$ cat src/rtl/shift_pkg.sv
// rtl/shift_pkg.sv - shared constants for the shift command queue
// Purpose: ALU control encodings understood by barrelshifter32 and the
//          width of one packed command word {a, b, aluc, tag}.
// Ports:   none (package).
package shift_pkg;

  localparam logic [1:0] ALUC_SRA  = 2'b00;
  localparam logic [1:0] ALUC_SRL  = 2'b01;
  localparam logic [1:0] ALUC_SLL  = 2'b10;
  localparam logic [1:0] ALUC_SLL2 = 2'b11;

  // a (32) + b (5) + aluc (2); the caller tag is appended below it
  localparam int SHIFT_CMD_BASE_W = 32 + 5 + 2;

  function automatic int shift_cmd_w(input int tag_w);
    return SHIFT_CMD_BASE_W + tag_w;
  endfunction

endpackage

$ cat src/rtl/barrelshifter32.sv
// rtl/barrelshifter32.sv - combinational 32-bit barrel shifter
// Purpose: shifts a by b according to aluc (SRA fills with a[31], SRL and
//          SLL fill with zero; b=0 passes a through).
// Ports:   a    in  32  operand
//          b    in  5   shift amount
//          aluc in  2   operation select
//          c    out 32  result
module barrelshifter32
  import shift_pkg::*;
(
  input  logic [31:0] a,
  input  logic [4:0]  b,
  input  logic [1:0]  aluc,
  output logic [31:0] c
);

  always_comb begin
    c = a;
    case (aluc)
      ALUC_SRA:  c = $unsigned($signed(a) >>> b);
      ALUC_SRL:  c = a >> b;
      ALUC_SLL:  c = a << b;
      ALUC_SLL2: c = a << b;
      default:   c = a;
    endcase
  end

endmodule

$ cat src/rtl/shift_cmd_fifo.sv
// rtl/shift_cmd_fifo.sv - generic DEPTH x W synchronous FIFO
// Purpose: command storage for the shift queue; head is read combinationally.
// Ports:   clk   in   1                single clock
//          rst   in   1                synchronous active-high reset
//          push  in   1                write din (ignored when full)
//          pop   in   1                drop head (ignored when empty)
//          din   in   W                write data
//          dout  out  W                current head entry
//          count out  $clog2(DEPTH+1)  occupancy
//          full  out  1                count == DEPTH
//          empty out  1                count == 0
module shift_cmd_fifo #(
  parameter int DEPTH = 4,
  parameter int W     = 8
) (
  input  logic                       clk,
  input  logic                       rst,
  input  logic                       push,
  input  logic                       pop,
  input  logic [W-1:0]               din,
  output logic [W-1:0]               dout,
  output logic [$clog2(DEPTH+1)-1:0] count,
  output logic                       full,
  output logic                       empty
);

  localparam int PTR_W = $clog2(DEPTH);
  localparam int CNT_W = $clog2(DEPTH+1);

  logic [W-1:0]     r_mem [DEPTH];
  logic [PTR_W-1:0] r_wr_ptr;
  logic [PTR_W-1:0] r_rd_ptr;
  logic [CNT_W-1:0] r_count;

  logic w_do_push;
  logic w_do_pop;

  assign full      = (r_count == CNT_W'(DEPTH));
  assign empty     = (r_count == '0);
  // Full blocks a write even when a pop happens in the same cycle.
  assign w_do_push = push & ~full;
  assign w_do_pop  = pop & ~empty;

  assign dout  = r_mem[r_rd_ptr];
  assign count = r_count;

  // DEPTH is a power of two, so pointer overflow is the modulo wrap.
  always_ff @(posedge clk) begin
    if (rst) begin
      r_wr_ptr <= '0;
      r_rd_ptr <= '0;
      r_count  <= '0;
    end else begin
      if (w_do_push) r_wr_ptr <= r_wr_ptr + PTR_W'(1);
      if (w_do_pop)  r_rd_ptr <= r_rd_ptr + PTR_W'(1);
      case ({w_do_push, w_do_pop})
        2'b10:   r_count <= r_count + CNT_W'(1);
        2'b01:   r_count <= r_count - CNT_W'(1);
        default: r_count <= r_count;
      endcase
    end
  end

  // Storage needs no reset: reads are qualified by count.
  always_ff @(posedge clk) begin
    if (w_do_push) r_mem[r_wr_ptr] <= din;
  end

endmodule

$ cat src/rtl/shift_cmd_queue.sv
// rtl/shift_cmd_queue.sv - buffered, back-pressurable issue stage for barrelshifter32
// Purpose: queues shift commands, shifts the FIFO head and holds the result
//          with its tag in a registered output stage.
// Config:  SHIFTQ_ZERO_FLAG_EN adds out_zero (result == 0), registered with out_c.
// Ports:   clk       in   1      single clock
//          rst       in   1      synchronous active-high reset
//          in_valid  in   1      command present
//          in_ready  out  1      queue can accept
//          in_a      in   32     operand
//          in_b      in   5      shift amount
//          in_aluc   in   2      00 SRA, 01 SRL, 1x SLL
//          in_tag    in   TAG_W  caller id
//          out_valid out  1      result register holds data
//          out_ready in   1      consumer takes result
//          out_c     out  32     shifted result
//          out_tag   out  TAG_W  tag of out_c
//          count     out  $clog2(DEPTH+1)  FIFO occupancy
//          out_zero  out  1      (SHIFTQ_ZERO_FLAG_EN only) out_c == 0
module shift_cmd_queue
  import shift_pkg::*;
#(
  parameter int DEPTH = 4,
  parameter int TAG_W = 4
) (
  input  logic                       clk,
  input  logic                       rst,
  input  logic                       in_valid,
  output logic                       in_ready,
  input  logic [31:0]                in_a,
  input  logic [4:0]                 in_b,
  input  logic [1:0]                 in_aluc,
  input  logic [TAG_W-1:0]           in_tag,
  output logic                       out_valid,
  input  logic                       out_ready,
  output logic [31:0]                out_c,
  output logic [TAG_W-1:0]           out_tag,
  output logic [$clog2(DEPTH+1)-1:0] count
`ifdef SHIFTQ_ZERO_FLAG_EN
  ,
  output logic                       out_zero
`endif
);

  localparam int CMD_W = shift_cmd_w(TAG_W);

  logic [CMD_W-1:0] w_din;
  logic [CMD_W-1:0] w_head;
  logic             w_full;
  logic             w_empty;
  logic             w_push;
  logic             w_load;

  logic [31:0]      w_head_a;
  logic [4:0]       w_head_b;
  logic [1:0]       w_head_aluc;
  logic [TAG_W-1:0] w_head_tag;
  logic [31:0]      w_shift_c;

  logic             r_out_valid;
  logic [31:0]      r_out_c;
  logic [TAG_W-1:0] r_out_tag;

  // Command word layout, MSB first: a, b, aluc, tag.
  assign w_din       = {in_a, in_b, in_aluc, in_tag};
  assign w_head_a    = w_head[CMD_W-1 -: 32];
  assign w_head_b    = w_head[TAG_W+6 -: 5];
  assign w_head_aluc = w_head[TAG_W+1 -: 2];
  assign w_head_tag  = w_head[TAG_W-1:0];

  assign in_ready = ~w_full;
  assign w_push   = in_valid & ~w_full;
  // Refill the output register whenever it is empty or being drained.
  assign w_load   = ~w_empty & (~r_out_valid | out_ready);

  shift_cmd_fifo #(
    .DEPTH (DEPTH),
    .W     (CMD_W)
  ) u_fifo (
    .clk   (clk),
    .rst   (rst),
    .push  (w_push),
    .pop   (w_load),
    .din   (w_din),
    .dout  (w_head),
    .count (count),
    .full  (w_full),
    .empty (w_empty)
  );

  barrelshifter32 u_shifter (
    .a    (w_head_a),
    .b    (w_head_b),
    .aluc (w_head_aluc),
    .c    (w_shift_c)
  );

  // Data and tag hold their last value after a drain; only valid drops.
  always_ff @(posedge clk) begin
    if (rst) begin
      r_out_valid <= 1'b0;
      r_out_c     <= '0;
      r_out_tag   <= '0;
    end else if (w_load) begin
      r_out_valid <= 1'b1;
      r_out_c     <= w_shift_c;
      r_out_tag   <= w_head_tag;
    end else if (out_ready) begin
      r_out_valid <= 1'b0;
    end
  end

  assign out_valid = r_out_valid;
  assign out_c     = r_out_c;
  assign out_tag   = r_out_tag;

`ifdef SHIFTQ_ZERO_FLAG_EN
  logic r_out_zero;

  always_ff @(posedge clk) begin
    if (rst) begin
      r_out_zero <= 1'b0;
    end else if (w_load) begin
      r_out_zero <= (w_shift_c == 32'h0);
    end
  end

  assign out_zero = r_out_zero;
`endif

endmodule

$ cat config.mk
export PLATFORM = asap7
export DESIGN_NAME = shift_cmd_queue
export DESIGN_NICKNAME = d
export VERILOG_FILES = /design/src/rtl/shift_pkg.sv /design/src/rtl/barrelshifter32.sv /design/src/rtl/shift_cmd_fifo.sv /design/src/rtl/shift_cmd_queue.sv
export SDC_FILE = /design/constraint.sdc
export NUM_CORES = 1
export LEC_CHECK = 0
export BUFFER_PORTS_ARGS = -buffer_cell BUFx2_ASAP7_75t_R
export CORE_UTILIZATION = 50
export CORNER = WC
export CTS_BUF_LIST = BUFx8_ASAP7_75t_R
export CTS_CLUSTER_DIAMETER = 20
export CTS_CLUSTER_SIZE = 20
export DETAILED_ROUTE_END_ITERATION = 7
export GPL_TIMING_DRIVEN = 0
export HOLD_SLACK_MARGIN = 2.0
export PLACE_DENSITY = 0.69
export SYNTH_ARGS = -nofsm -noshare
export SYNTH_HDL_FRONTEND = slang
export SYNTH_SLANG_ARGS = --single-unit
$ cat constraint.sdc
# times in ps, capacitances in fF
create_clock -name clk -period 1460 [get_ports clk]
set_clock_uncertainty 20 [all_clocks]
set_input_delay 292 -clock clk [delete_from_list [all_inputs] [get_ports clk]]
set_output_delay 292 -clock clk [all_outputs]
set_load 0.5 [all_outputs]
$ cat asap7_excerpts/config.mk
# Excerpt of asap7/config.mk
# A value set with ?= is a default, which the design's own settings replace.
export DONT_USE_CELLS          = *x1p*_ASAP7* *xp*_ASAP7*
export DONT_USE_CELLS          += SDF* ICG*
export PLACE_DENSITY ?= 0.60
export MIN_ROUTING_LAYER       ?= M2
export MIN_CLK_ROUTING_LAYER   ?= M4
export MAX_ROUTING_LAYER       ?= M7
$ cat asap7_excerpts/tech.lef
# Excerpt of asap7/lef/asap7_tech_1x_201209.lef
LAYER M1
  TYPE ROUTING ;
  DIRECTION VERTICAL ;
  PITCH 0.036 ;
  WIDTH 0.018 ;
END M1
LAYER M2
  TYPE ROUTING ;
  DIRECTION HORIZONTAL ;
  WIDTH 0.018 ;
  PITCH 0.045 0.036 ;
END M2
LAYER M3
  TYPE ROUTING ;
  DIRECTION VERTICAL ;
  PITCH 0.036 ;
  WIDTH 0.018 ;
END M3
LAYER M4
  TYPE ROUTING ;
  DIRECTION HORIZONTAL ;
  PITCH 0.048 ;
  WIDTH 0.024 ;
END M4
LAYER M5
  TYPE ROUTING ;
  DIRECTION VERTICAL ;
  PITCH 0.048 ;
  WIDTH 0.024 ;
END M5
LAYER M6
  TYPE ROUTING ;
  DIRECTION HORIZONTAL ;
  PITCH 0.064 ;
  WIDTH 0.032 ;
END M6
LAYER M7
  TYPE ROUTING ;
  DIRECTION VERTICAL ;
  PITCH 0.064 ;
  WIDTH 0.032 ;
  TYPE ROUTING ;
  DIRECTION VERTICAL ;
END M7
# Excerpt of asap7/lef/asap7sc7p5t_28_R_1x_220121a.lef
SITE asap7sc7p5t
  CLASS CORE ;
  SIZE 0.054 BY 0.270 ;
END asap7sc7p5t
$ cat asap7_excerpts/setRC.tcl
# Excerpt of asap7/setRC.tcl
# kohm/um and fF/um, for estimates until the routed wires are extracted.
set_layer_rc -layer M2 -resistance 4.62311E-02 -capacitance 1.84542E-01
set_layer_rc -layer M3 -resistance 3.63251E-02 -capacitance 1.53955E-01
set_layer_rc -layer M4 -resistance 2.03083E-02 -capacitance 1.89434E-01
set_layer_rc -layer M5 -resistance 1.93005E-02 -capacitance 1.71593E-01
set_layer_rc -layer M6 -resistance 1.18619E-02 -capacitance 1.76146E-01
set_layer_rc -layer M7 -resistance 1.25311E-02 -capacitance 1.47030E-01
set_wire_rc -signal -resistance 3.23151E-02 -capacitance 1.73323E-01
set_wire_rc -clock -resistance 5.13971E-02 -capacitance 1.44549E-01
$ cat asap7_excerpts/cells.lib
/* An excerpt, not the whole library; the values are those that the flow read. It holds, for a
   selection of cell families, the type with the most total area after synthesis. It also covers
   part of the worst setup path after layout. Some of that path's arcs have their delay table, with
   only the index points near the path's slews and loads. Where several tables fit an arc's edges,
   the slowest sets its delay; tables that set no delay on this path are left out. Units and nominal
   conditions, the same in each file, are given once. Everything else is left out. */
/* asap7/lib/NLDM/asap7sc7p5t_AO_RVT_SS_nldm_211120.lib.gz */
library (asap7sc7p5t_AO_RVT_SS_nldm_211120) {
  delay_model : table_lookup;
  capacitive_load_unit (1,ff);
  leakage_power_unit : "1pW";
  time_unit : "1ps";
  voltage_unit : "1V";
  nom_temperature : 100;
  nom_voltage : 0.63;
  operating_conditions (PVT_0P63V_100C) {
    process : 1;
    temperature : 100;
    voltage : 0.63;
  }
  lu_table_template (delay_template_7x7_x1) {
    variable_1 : input_net_transition;
    variable_2 : total_output_net_capacitance;
  }
  cell (AO21x1_ASAP7_75t_R) {
    area : 0.08748;
    leakage_power () {
      value : 1595.57;
    }
    pin (Y) {
      direction : output;
      function : "(A1 * A2) + (B)";
    }
    pin (A1) {
      direction : input;
      capacitance : 0.514506;
      rise_capacitance : 0.514506;
      fall_capacitance : 0.50706;
    }
    pin (A2) {
      direction : input;
      capacitance : 0.528252;
      rise_capacitance : 0.528014;
      fall_capacitance : 0.528252;
    }
    pin (B) {
      direction : input;
      capacitance : 0.529141;
      rise_capacitance : 0.525341;
      fall_capacitance : 0.529141;
    }
  }
  cell (AOI211x1_ASAP7_75t_R) {
    area : 0.17496;
    pin (Y) {
      direction : output;
      function : "(!A1 * !B * !C) + (!A2 * !B * !C)";
      timing () {
        related_pin : "C";
        timing_sense : negative_unate;
        timing_type : combinational;
        when : "(!A1 * A2 * !B)";
        cell_fall (delay_template_7x7_x1) {
          index_1 ("20, 40, 80");
          index_2 ("5.76, 11.52, 23.04");
          values ( \
            "40.8834, 68.6839, 124.451", \
            "48.3608, 76.3292, 131.931", \
            "63.933, 92.0127, 147.106" \
          );
        }
      }
    }
    pin (A1) {
      direction : input;
      capacitance : 0.760731;
      rise_capacitance : 0.758134;
      fall_capacitance : 0.760731;
    }
    pin (A2) {
      direction : input;
      capacitance : 0.842862;
      rise_capacitance : 0.833361;
      fall_capacitance : 0.842862;
    }
    pin (B) {
      direction : input;
      capacitance : 0.820116;
      rise_capacitance : 0.811382;
      fall_capacitance : 0.820116;
    }
    pin (C) {
      direction : input;
      capacitance : 0.904409;
      rise_capacitance : 0.904409;
      fall_capacitance : 0.901558;
    }
  }
}
/* asap7/lib/NLDM/asap7sc7p5t_INVBUF_RVT_SS_nldm_220122.lib.gz */
library (asap7sc7p5t_INVBUF_RVT_SS_nldm_211120) {
  lu_table_template (delay_template_7x7_x1) {
    variable_1 : input_net_transition;
    variable_2 : total_output_net_capacitance;
  }
  cell (BUFx2_ASAP7_75t_R) {
    area : 0.0729;
    pin (Y) {
      direction : output;
      function : "A";
      timing () {
        related_pin : "A";
        timing_sense : positive_unate;
        timing_type : combinational;
        cell_rise (delay_template_7x7_x1) {
          index_1 ("20, 40, 80, 160");
          index_2 ("2.88, 5.76, 11.52");
          values ( \
            "35.1704, 44.8399, 63.53", \
            "41.9959, 51.6744, 70.2806", \
            "52.3365, 62.1418, 80.8792", \
            "66.7068, 76.5867, 95.437" \
          );
        }
      }
    }
    pin (A) {
      direction : input;
      capacitance : 0.5065;
      rise_capacitance : 0.5065;
      fall_capacitance : 0.506375;
    }
  }
  cell (BUFx3_ASAP7_75t_R) {
    area : 0.08748;
    pin (Y) {
      direction : output;
      function : "A";
      timing () {
        related_pin : "A";
        timing_sense : positive_unate;
        timing_type : combinational;
        cell_fall (delay_template_7x7_x1) {
          index_1 ("80, 160");
          index_2 ("5.76, 11.52");
          values ( \
            "57.2445, 67.4644", \
            "72.0153, 82.5057" \
          );
        }
      }
    }
    pin (A) {
      direction : input;
      capacitance : 0.587707;
      rise_capacitance : 0.587656;
      fall_capacitance : 0.587707;
    }
  }
  cell (INVx3_ASAP7_75t_R) {
    area : 0.0729;
    pin (Y) {
      direction : output;
      function : "!A";
      timing () {
        related_pin : "A";
        timing_sense : negative_unate;
        timing_type : combinational;
        cell_rise (delay_template_7x7_x1) {
          index_1 ("40, 80");
          index_2 ("5.76, 11.52, 23.04");
          values ( \
            "30.0672, 42.6919, 67.225", \
            "40.5314, 56.9898, 82.3563" \
          );
        }
      }
    }
    pin (A) {
      direction : input;
      capacitance : 1.64217;
      rise_capacitance : 1.64217;
      fall_capacitance : 1.6398;
    }
  }
}
/* asap7/lib/NLDM/asap7sc7p5t_OA_RVT_SS_nldm_211120.lib.gz */
library (asap7sc7p5t_OA_RVT_SS_nldm_211120) {
  lu_table_template (delay_template_7x7_x1) {
    variable_1 : input_net_transition;
    variable_2 : total_output_net_capacitance;
  }
  cell (OA211x2_ASAP7_75t_R) {
    area : 0.11664;
    leakage_power () {
      value : 2244.72;
    }
    pin (Y) {
      direction : output;
      function : "(A1 * B * C) + (A2 * B * C)";
    }
    pin (A1) {
      direction : input;
      capacitance : 0.452518;
      rise_capacitance : 0.450054;
      fall_capacitance : 0.452518;
    }
    pin (A2) {
      direction : input;
      capacitance : 0.481403;
      rise_capacitance : 0.481403;
      fall_capacitance : 0.480953;
    }
    pin (B) {
      direction : input;
      capacitance : 0.364942;
      rise_capacitance : 0.364942;
      fall_capacitance : 0.359935;
    }
    pin (C) {
      direction : input;
      capacitance : 0.375156;
      rise_capacitance : 0.375156;
      fall_capacitance : 0.368269;
    }
  }
  cell (OA21x2_ASAP7_75t_R) {
    area : 0.10206;
    pin (Y) {
      direction : output;
      function : "(A1 * B) + (A2 * B)";
      timing () {
        related_pin : "A1";
        timing_sense : positive_unate;
        timing_type : combinational;
        cell_fall (delay_template_7x7_x1) {
          index_1 ("10, 20, 40");
          index_2 ("1.44, 2.88");
          values ( \
            "37.5927, 42.8843", \
            "39.8877, 45.1951", \
            "44.634, 49.9064" \
          );
        }
      }
    }
    pin (A1) {
      direction : input;
      capacitance : 0.513005;
      rise_capacitance : 0.508331;
      fall_capacitance : 0.513005;
    }
    pin (A2) {
      direction : input;
      capacitance : 0.542924;
      rise_capacitance : 0.542924;
      fall_capacitance : 0.542145;
    }
    pin (B) {
      direction : input;
      capacitance : 0.531608;
      rise_capacitance : 0.531608;
      fall_capacitance : 0.525547;
    }
  }
}
/* asap7/lib/NLDM/asap7sc7p5t_SEQ_RVT_SS_nldm_220123.lib */
library (asap7sc7p5t_SEQ_RVT_SS_nldm_220123) {
  lu_table_template (delay_template_7x7) {
    variable_1 : input_net_transition;
    variable_2 : total_output_net_capacitance;
  }
  cell (DFFHQNx1_ASAP7_75t_R) {
    area : 0.2916;
    leakage_power () {
      value : 3148.24;
    }
    pin (QN) {
      direction : output;
      function : "IQN";
      timing () {
        related_pin : "CLK";
        timing_sense : non_unate;
        timing_type : rising_edge;
        cell_fall (delay_template_7x7) {
          index_1 ("10, 20, 40, 80");
          index_2 ("2.88, 5.76");
          values ( \
            "92.1511, 111.196", \
            "95.7604, 114.813", \
            "102.591, 121.647", \
            "113.216, 132.27" \
          );
        }
      }
    }
    pin (CLK) {
      direction : input;
      capacitance : 0.446638;
      rise_capacitance : 0.446567;
      fall_capacitance : 0.446638;
    }
    pin (D) {
      direction : input;
      capacitance : 0.524726;
      rise_capacitance : 0.524726;
      fall_capacitance : 0.518657;
    }
    ff (IQN,IQNN) {
      clocked_on : "CLK";
      next_state : "!D";
    }
  }
}
/* asap7/lib/NLDM/asap7sc7p5t_SIMPLE_RVT_SS_nldm_211120.lib.gz */
library (asap7sc7p5t_SIMPLE_RVT_SS_nldm_211120) {
  lu_table_template (delay_template_7x7_x1) {
    variable_1 : input_net_transition;
    variable_2 : total_output_net_capacitance;
  }
  cell (OR4x1_ASAP7_75t_R) {
    area : 0.10206;
    pin (Y) {
      direction : output;
      function : "(A) + (B) + (C) + (D)";
      timing () {
        related_pin : "B";
        timing_sense : positive_unate;
        timing_type : combinational;
        cell_fall (delay_template_7x7_x1) {
          index_1 ("10, 20, 40, 80");
          index_2 ("2.88, 5.76, 11.52");
          values ( \
            "70.8689, 87.5914, 117.189", \
            "72.6589, 89.3761, 118.943", \
            "76.6712, 93.4106, 122.963", \
            "84.7357, 101.497, 131.176" \
          );
        }
      }
    }
    pin (A) {
      direction : input;
      capacitance : 0.553988;
      rise_capacitance : 0.553988;
      fall_capacitance : 0.55117;
    }
    pin (B) {
      direction : input;
      capacitance : 0.50988;
      rise_capacitance : 0.503481;
      fall_capacitance : 0.50988;
    }
    pin (C) {
      direction : input;
      capacitance : 0.505853;
      rise_capacitance : 0.497947;
      fall_capacitance : 0.505853;
    }
    pin (D) {
      direction : input;
      capacitance : 0.524946;
      rise_capacitance : 0.515291;
      fall_capacitance : 0.524946;
    }
  }
}
# --- Word-level counts from Yosys, hierarchy flattened ---
# Memories as Yosys holds them, arrays and structs flattened. A register that Yosys moved wholly into a read port is not among the register bits.
# Index checks and enable logic that the tools add are counted.
word_totals:
  input_bits: 47
  ram_bits: 172
  output_inout_bits: 41
  mem_count: 1
  reg_bits: 44
  wordCells: 41
memory_table:
  columns: ["memory", "words", "word_bits", "read_ports", "rd_ports_with_merged_regs", "write_ports", "line_no", "source"]
  rows:
  - ["u_fifo.r_mem", 4, 43, 1, 1, 1, "shift_cmd_fifo.sv:30", "logic [W-1:0] r_mem [DEPTH];"]
op_classes:
  eq_ne: 6
  reduce_logical: 5
  bitwise: 8
  n_mux: 8
  shift: 3
  n_addsub: 4
ops:
  columns: ["operator", "n"]
  rows:
  - ["32-bit one-hot mux with 3 select lines", 1]
  - ["32-bit by 5-bit left shift with 32-bit output", 1]
  - ["32-bit by 5-bit >> shifter with 32-bit output", 1]
  - ["32-bit by 5-bit >>> shifter with 32-bit output", 1]
  - ["2-bit == test, second input constant", 3]
  - ["3-bit one-hot mux with 2 select lines", 1]
  - ["2-bit by 1-bit adder with 2-bit output, second input constant", 2]
  - ["1-bit bitwise AND", 4]
  - ["2-bit by 1-bit == test with 1-bit output, second input constant", 2]
  - ["1-bit 2-to-1 mux", 4]
  - ["2-bit 2-to-1 mux", 2]
  - ["2-bit nonzero test", 2]
  - ["3-bit by 1-bit adder with 3-bit output, second input constant", 1]
  - ["3-bit == test, second input constant", 1]
  - ["3-bit logical NOT", 1]
  - ["1-bit NOT", 3]
  - ["3-bit by 1-bit subtractor with 3-bit output, second input constant", 1]
  - ["2-bit logical NOT", 1]
  - ["2-bit OR reduction", 1]
  - ["1-bit OR", 1]

# --- Longest topological paths before layout ---
depth:
  ltp_word: 6
  depth_mapped: 12
  mapped_depth_nobuf: 8

# --- Hierarchy ---
# Synthesis repeated with hierarchy kept, for this count alone.
unflattened:
  cells_unflattened: 1815
  hier_area_um2: 212.343
by_module_without_submodules:
  columns: ["module", "seq_area_each_um2", "area_per_inst_um2", "cells_per_inst", "n_inst"]
  rows:
  - ["shift_cmd_fifo", 52.780, 121.874, 992, 1]
  - ["barrelshifter32", 0.000, 63.510, 619, 1]
  - ["shift_cmd_queue", 10.789, 26.958, 204, 1]

# --- Worst setup path after synthesis ---
# Ideal clock, no wire load.
synth_path:
  path_type: "in2reg"
  startpoint: "input port out_ready"
  endpoint: "register r_out_c[21] (netlist: out_c[21])"
  required_ps: 1430.8
  arrival_time_ps: 609.5
  path_stages: 8
  setup_time_ps: 9.2
  path_slack_ps: 821.3
  n_path_buf: 2
  cell_sequence: "NOR2x1 -> OR2x2 -> BUFx2 -> AO21x1 -> BUFx2 -> AO21x1 -> AO221x1 -> OA21x2"
synth_via:
  elab_chain_cells: 2
synth_rtl:
  columns: ["element", "line_no", "source"]
  rows:
  - ["from (decl)", "shift_cmd_queue.sv:34", "input logic out_ready,"]
  - ["1-bit OR", "shift_cmd_queue.sv:73", "assign w_load = ~w_empty & (~r_out_valid | out_ready);"]
  - ["1-bit bitwise AND", "shift_cmd_queue.sv:73", null]
  - ["to (signal assigned)", "shift_cmd_queue.sv:105", "r_out_c <= w_shift_c;"]
  - ["to (decl)", "shift_cmd_queue.sv:60", "logic [31:0] r_out_c;"]
# Every way passes these cells.
# A chain may end at the register's enable or synchronous reset.

# --- Cells and area after synthesis, for the excerpt's cell types ---
synth_cells_by_type:
  columns: ["cell", "n", "area_um2"]
  rows:
  - ["DFFHQNx1", 218, 63.569]
  - ["AO21x1", 260, 22.745]
  - ["OA211x2", 161, 18.779]
  - ["BUFx2", 133, 9.696]
  - ["OA21x2", 91, 9.287]
  - ["OR4x1", 34, 3.470]
  - ["AOI211x1", 9, 1.575]
  - ["BUFx3", 12, 1.050]
  - ["INVx3", 1, 0.073]
  - ["other types (31)", 766, 75.860]
  - ["total", 1685, 206.103]

# --- Slew, load and delay along the final worst setup path ---
# Extracted parasitics: loads include the wires, and delays are computed at the effective capacitance, not at the whole load.
layout_path_start:
  path_type: "reg2reg"
  launch_clock_arrival_ps: 115.3
layout_arcs:
  columns: ["cell", "arc", "edges", "input_wire_delay_ps", "input_transition_ps", "fanout", "load_fF", "arc_delay_ps"]
  rows:
  - ["DFFHQNx1", "CLK to QN", "rise to fall", 0.0, 33.3, 4, 4.27, 109.0]
  - ["INVx3", "A to Y", "fall to rise", 1.1, 71.4, 10, 7.69, 42.7]
  - ["BUFx2", "A to Y", "rise to rise", 1.6, 56.6, 10, 8.41, 63.5]
  - ["AOI211x1", "C to Y", "rise to fall", 1.4, 69.1, 7, 5.89, 59.7]
  - ["BUFx3", "A to Y", "fall to fall", 1.7, 131.2, 10, 7.55, 69.6]
  - ["OR4x1", "B to Y", "fall to fall", 1.0, 37.2, 4, 3.50, 79.3]
  - ["OA211x2", "B to Y", "fall to fall", 1.0, 52.2, 1, 0.64, 65.8]
  - ["OR3x1", "C to Y", "fall to fall", 0.1, 20.3, 1, 1.78, 53.8]
  - ["OA211x2", "B to Y", "fall to fall", 0.5, 30.6, 1, 0.63, 57.8]
  - ["OR3x1", "B to Y", "fall to fall", 0.0, 20.2, 1, 0.83, 46.5]
  - ["OA21x2", "A1 to Y", "fall to fall", 0.1, 19.7, 1, 0.71, 37.1]
layout_path_end:
  arrival_time_ps: 808.6
  required_ps: 1551.5
  path_slack_ps: 742.9

==> impl_metrics.json <==
{
  "max_slew.worst_pin.slew_ps": 153,
  "timing.reg2reg.worst_path_depth": 10,
  "initial_utilization": 0.509,
  "tritoncts.num_buffers": 14,
  "dieHeight_um": 22.3,
  "syn_area_per_cell_um2": 0.122,
  "grt_start_max_net_pins": 21,
  "route.vias.total": 16911,
  "report.final.slew_viol_count": 0,
  "synth-warning-count": 1,
  "fillerInstances": 2258,
  "diodes": 0,
  "fin_nets": 1835,
  "yosysUniqueCellTypes": 40,
  "synthFlopType": "DFFHQNx1",
  "clkSlewWorstSetupHoldPaths_ps": 33,
  "routed_via_count_divided_by_cell_count": 8.74,
  "htree_levels": 1,
  "worst_skew_pair.late_latency_ps": 118,
  "cts_sink_count": 218,
  "hold_violations": 0,
  "status": "completed",
  "detail_route.iter0.violations": 503,
  "clk_path_buf_depth": 3,
  "globalRouteOverflowTotal": 0,
  "multi_input_area_um2": 125,
  "ant_nets": 0,
  "ctsHoldBuffers": 0,
  "critical_path_class": "reg2reg",
  "grt_first_pass_wirelength_um": 8640,
  "fp.dieArea_um2": 497,
  "syn-cell-area_um2": 206,
  "placedInstanceArea_um2": 217,
  "cp-start-kind": "register",
  "setup_violations": 0,
  "setup.worst_path.end_class": "register",
  "drt-pass1-iter-count": 4,
  "core_area_um2": 405,
  "post-cts-setup-buffers": 0,
  "syn_to_final_growth_pct": 6.49,
  "finalCritPeriodShare": 0.491,
  "drv.max_cap_violation_count": 0,
  "hold-path-endpoint": "u_fifo.count[2]$_SDFFE_PP0P_",
  "first_global_vias": 14349,
  "rsz0062_at_grt": "false",
  "root_buffer": "BUFx8",
  "ys_seq_area_frac": 0.308,
  "port_buffers": 87,
  "detail_route.wl_per_cell_um": 3.09,
  "gate_count_after_technology_mapping": 1685,
  "ys_async_sr_fraction": 0,
  "detail_route.wirelength_um": 5990,
  "crit_path_max_fanout": 10,
  "min_delay_src": "u_fifo.count[0]$_SDFFE_PP0P_",
  "std_cell_rows": 74,
  "layout.cells.most_common_list": "AO21x1, BUFx2, DFFHQNx1",
  "static_leakage_uw": 2.49,
  "track_usage": 0.139,
  "finalCriticalPeriod_ps": 717,
  "maxClockFrequency_mhz": 1390,
  "synth_seq_cells": 218,
  "layout.cells.most_common": "AO21x1",
  "hold_depth": 1,
  "drc": 0,
  "critical_path.reg2reg.endpoint": "out_c[1]$_SDFFE_PP0P_",
  "minimum_setup_slack_among_reg_to_reg_paths_ps": 743,
  "postSynthNetCount": 1732,
  "slew-limit-headroom": 0.523,
  "cts-resized-gates": 0,
  "place_hpwl_um": 4740,
  "ir_drop_mv": 1.74,
  "critical_path_required_ps": 1552,
  "seq_cell_area_um2": 63.6,
  "cts_tree": "built",
  "final_estimated_routing_congestion_in_global_placement": 0.710,
  "num_io_pins": 88,
  "stdcell_area_um2": 219,
  "worstPathArrival_ps": 809,
  "setup_total_negative_slack_ps": 0,
  "p_per_area_mw_per_mm2": 5240,
  "fraction_of_final_layout_cells_with_drive_strength_greater_than_1": 0.382,
  "die_w_um": 22.3,
  "worstHoldPathType": "reg2reg"
}
==> flip-flops by register name, summed over array words and instances, names as in the netlist, named ones only <==
| register | cells |
|---|---|
| out_tag | 4 |
| u_fifo.count | 3 |
| out_c | 32 |
| u_fifo.r_rd_ptr | 2 |
| u_fifo.r_mem | 172 |
| out_valid | 1 |
| u_fifo.r_wr_ptr | 2 |
==> critical path, stage by stage, from the launching register on <==
cell,delay (ps)
DFFHQNx1,109
INVx3,43
BUFx2,64
AOI211x1,60
BUFx3,70
OR4x1,79
OA211x2,66
OR3x1,54
OA211x2,58
OR3x1,46
OA21x2,37
==> metrics by stage <==
stage	instances	hold WS, ps	setup WS, ps	power [uW]	utilization
global route	1936	86.8	733	1180	0.542
detailed placement	1920	81.2	748	1070	0.536
floorplan	1685	73.6	821	929	-
global placement	1920	79.7	746	1070	0.536
finish	1936	81.2	743	1150	0.542
CTS	1936	81.7	750	1140	0.542
==> worst max-delay path by stage <==
stage                    from                     end  cells past startpoint
floorplan           out_ready  out_c[21]$_SDFFE_PP0P_                      8
global placement    out_ready  out_c[21]$_SDFFE_PP0P_                      9
detailed placement  out_ready  out_c[21]$_SDFFE_PP0P_                      9
CTS                  register   out_c[1]$_SDFFE_PP0P_                     10
global route         register   out_c[1]$_SDFFE_PP0P_                     10
finish               register   out_c[1]$_SDFFE_PP0P_                     10
==> layer usage <==
layer | track usage | wire length [um]
M5 | 0.0384 | 252
M3 | 0.282 | 2860
M4 | 0.0259 | 692
M2 | 0.327 | 2190
M7 | 0 | 0
M6 | 0 | 0
==> power breakdown <==
group | internal, uW | switching [uW] | leakage [uW]
Clock | 27.8 | 41.3 | 0.0509
Combinational | 398 | 403 | 1.78
Sequential | 241 | 37.0 | 0.658
==> cell usage after synthesis, drive strengths merged (46+ instances only) <==
cell	count	area, um^2
BUF	151	12.0
NOR2	181	15.8
OA21	91	9.29
AND2	46	4.08
OA211	161	18.8
AND3	67	5.86
NAND2	84	7.35
INV	126	5.60
OR3	53	4.64
OR2	46	4.02
DFFHQN	218	63.6
AO21	260	22.7
==> area by class of cell <==
type / instances / area share
Sequential cell: 218 / 0.290
Multi-Input combinational cell: 1190 / 0.569
Clock buffer: 15 / 0.0120
Tap cell: 148 / 0.0197
Timing Repair Buffer: 87 / 0.0289
Clock inverter: 1 / 0.000399
Inverter: 126 / 0.0255
Buffer: 151 / 0.0545
==> kinds of logic (layout without fill, tap and decap cells) <==
group | after synthesis | in the layout | share of synthesized area
compound gates | 663 | 663 | 0.377
simple gates | 522 | 522 | 0.225
buf+inv | 277 | 380 | 0.0852
flops | 218 | 218 | 0.308
xor+xnor | 5 | 5 | 0.00389
(Power assumes the default switching activity.)
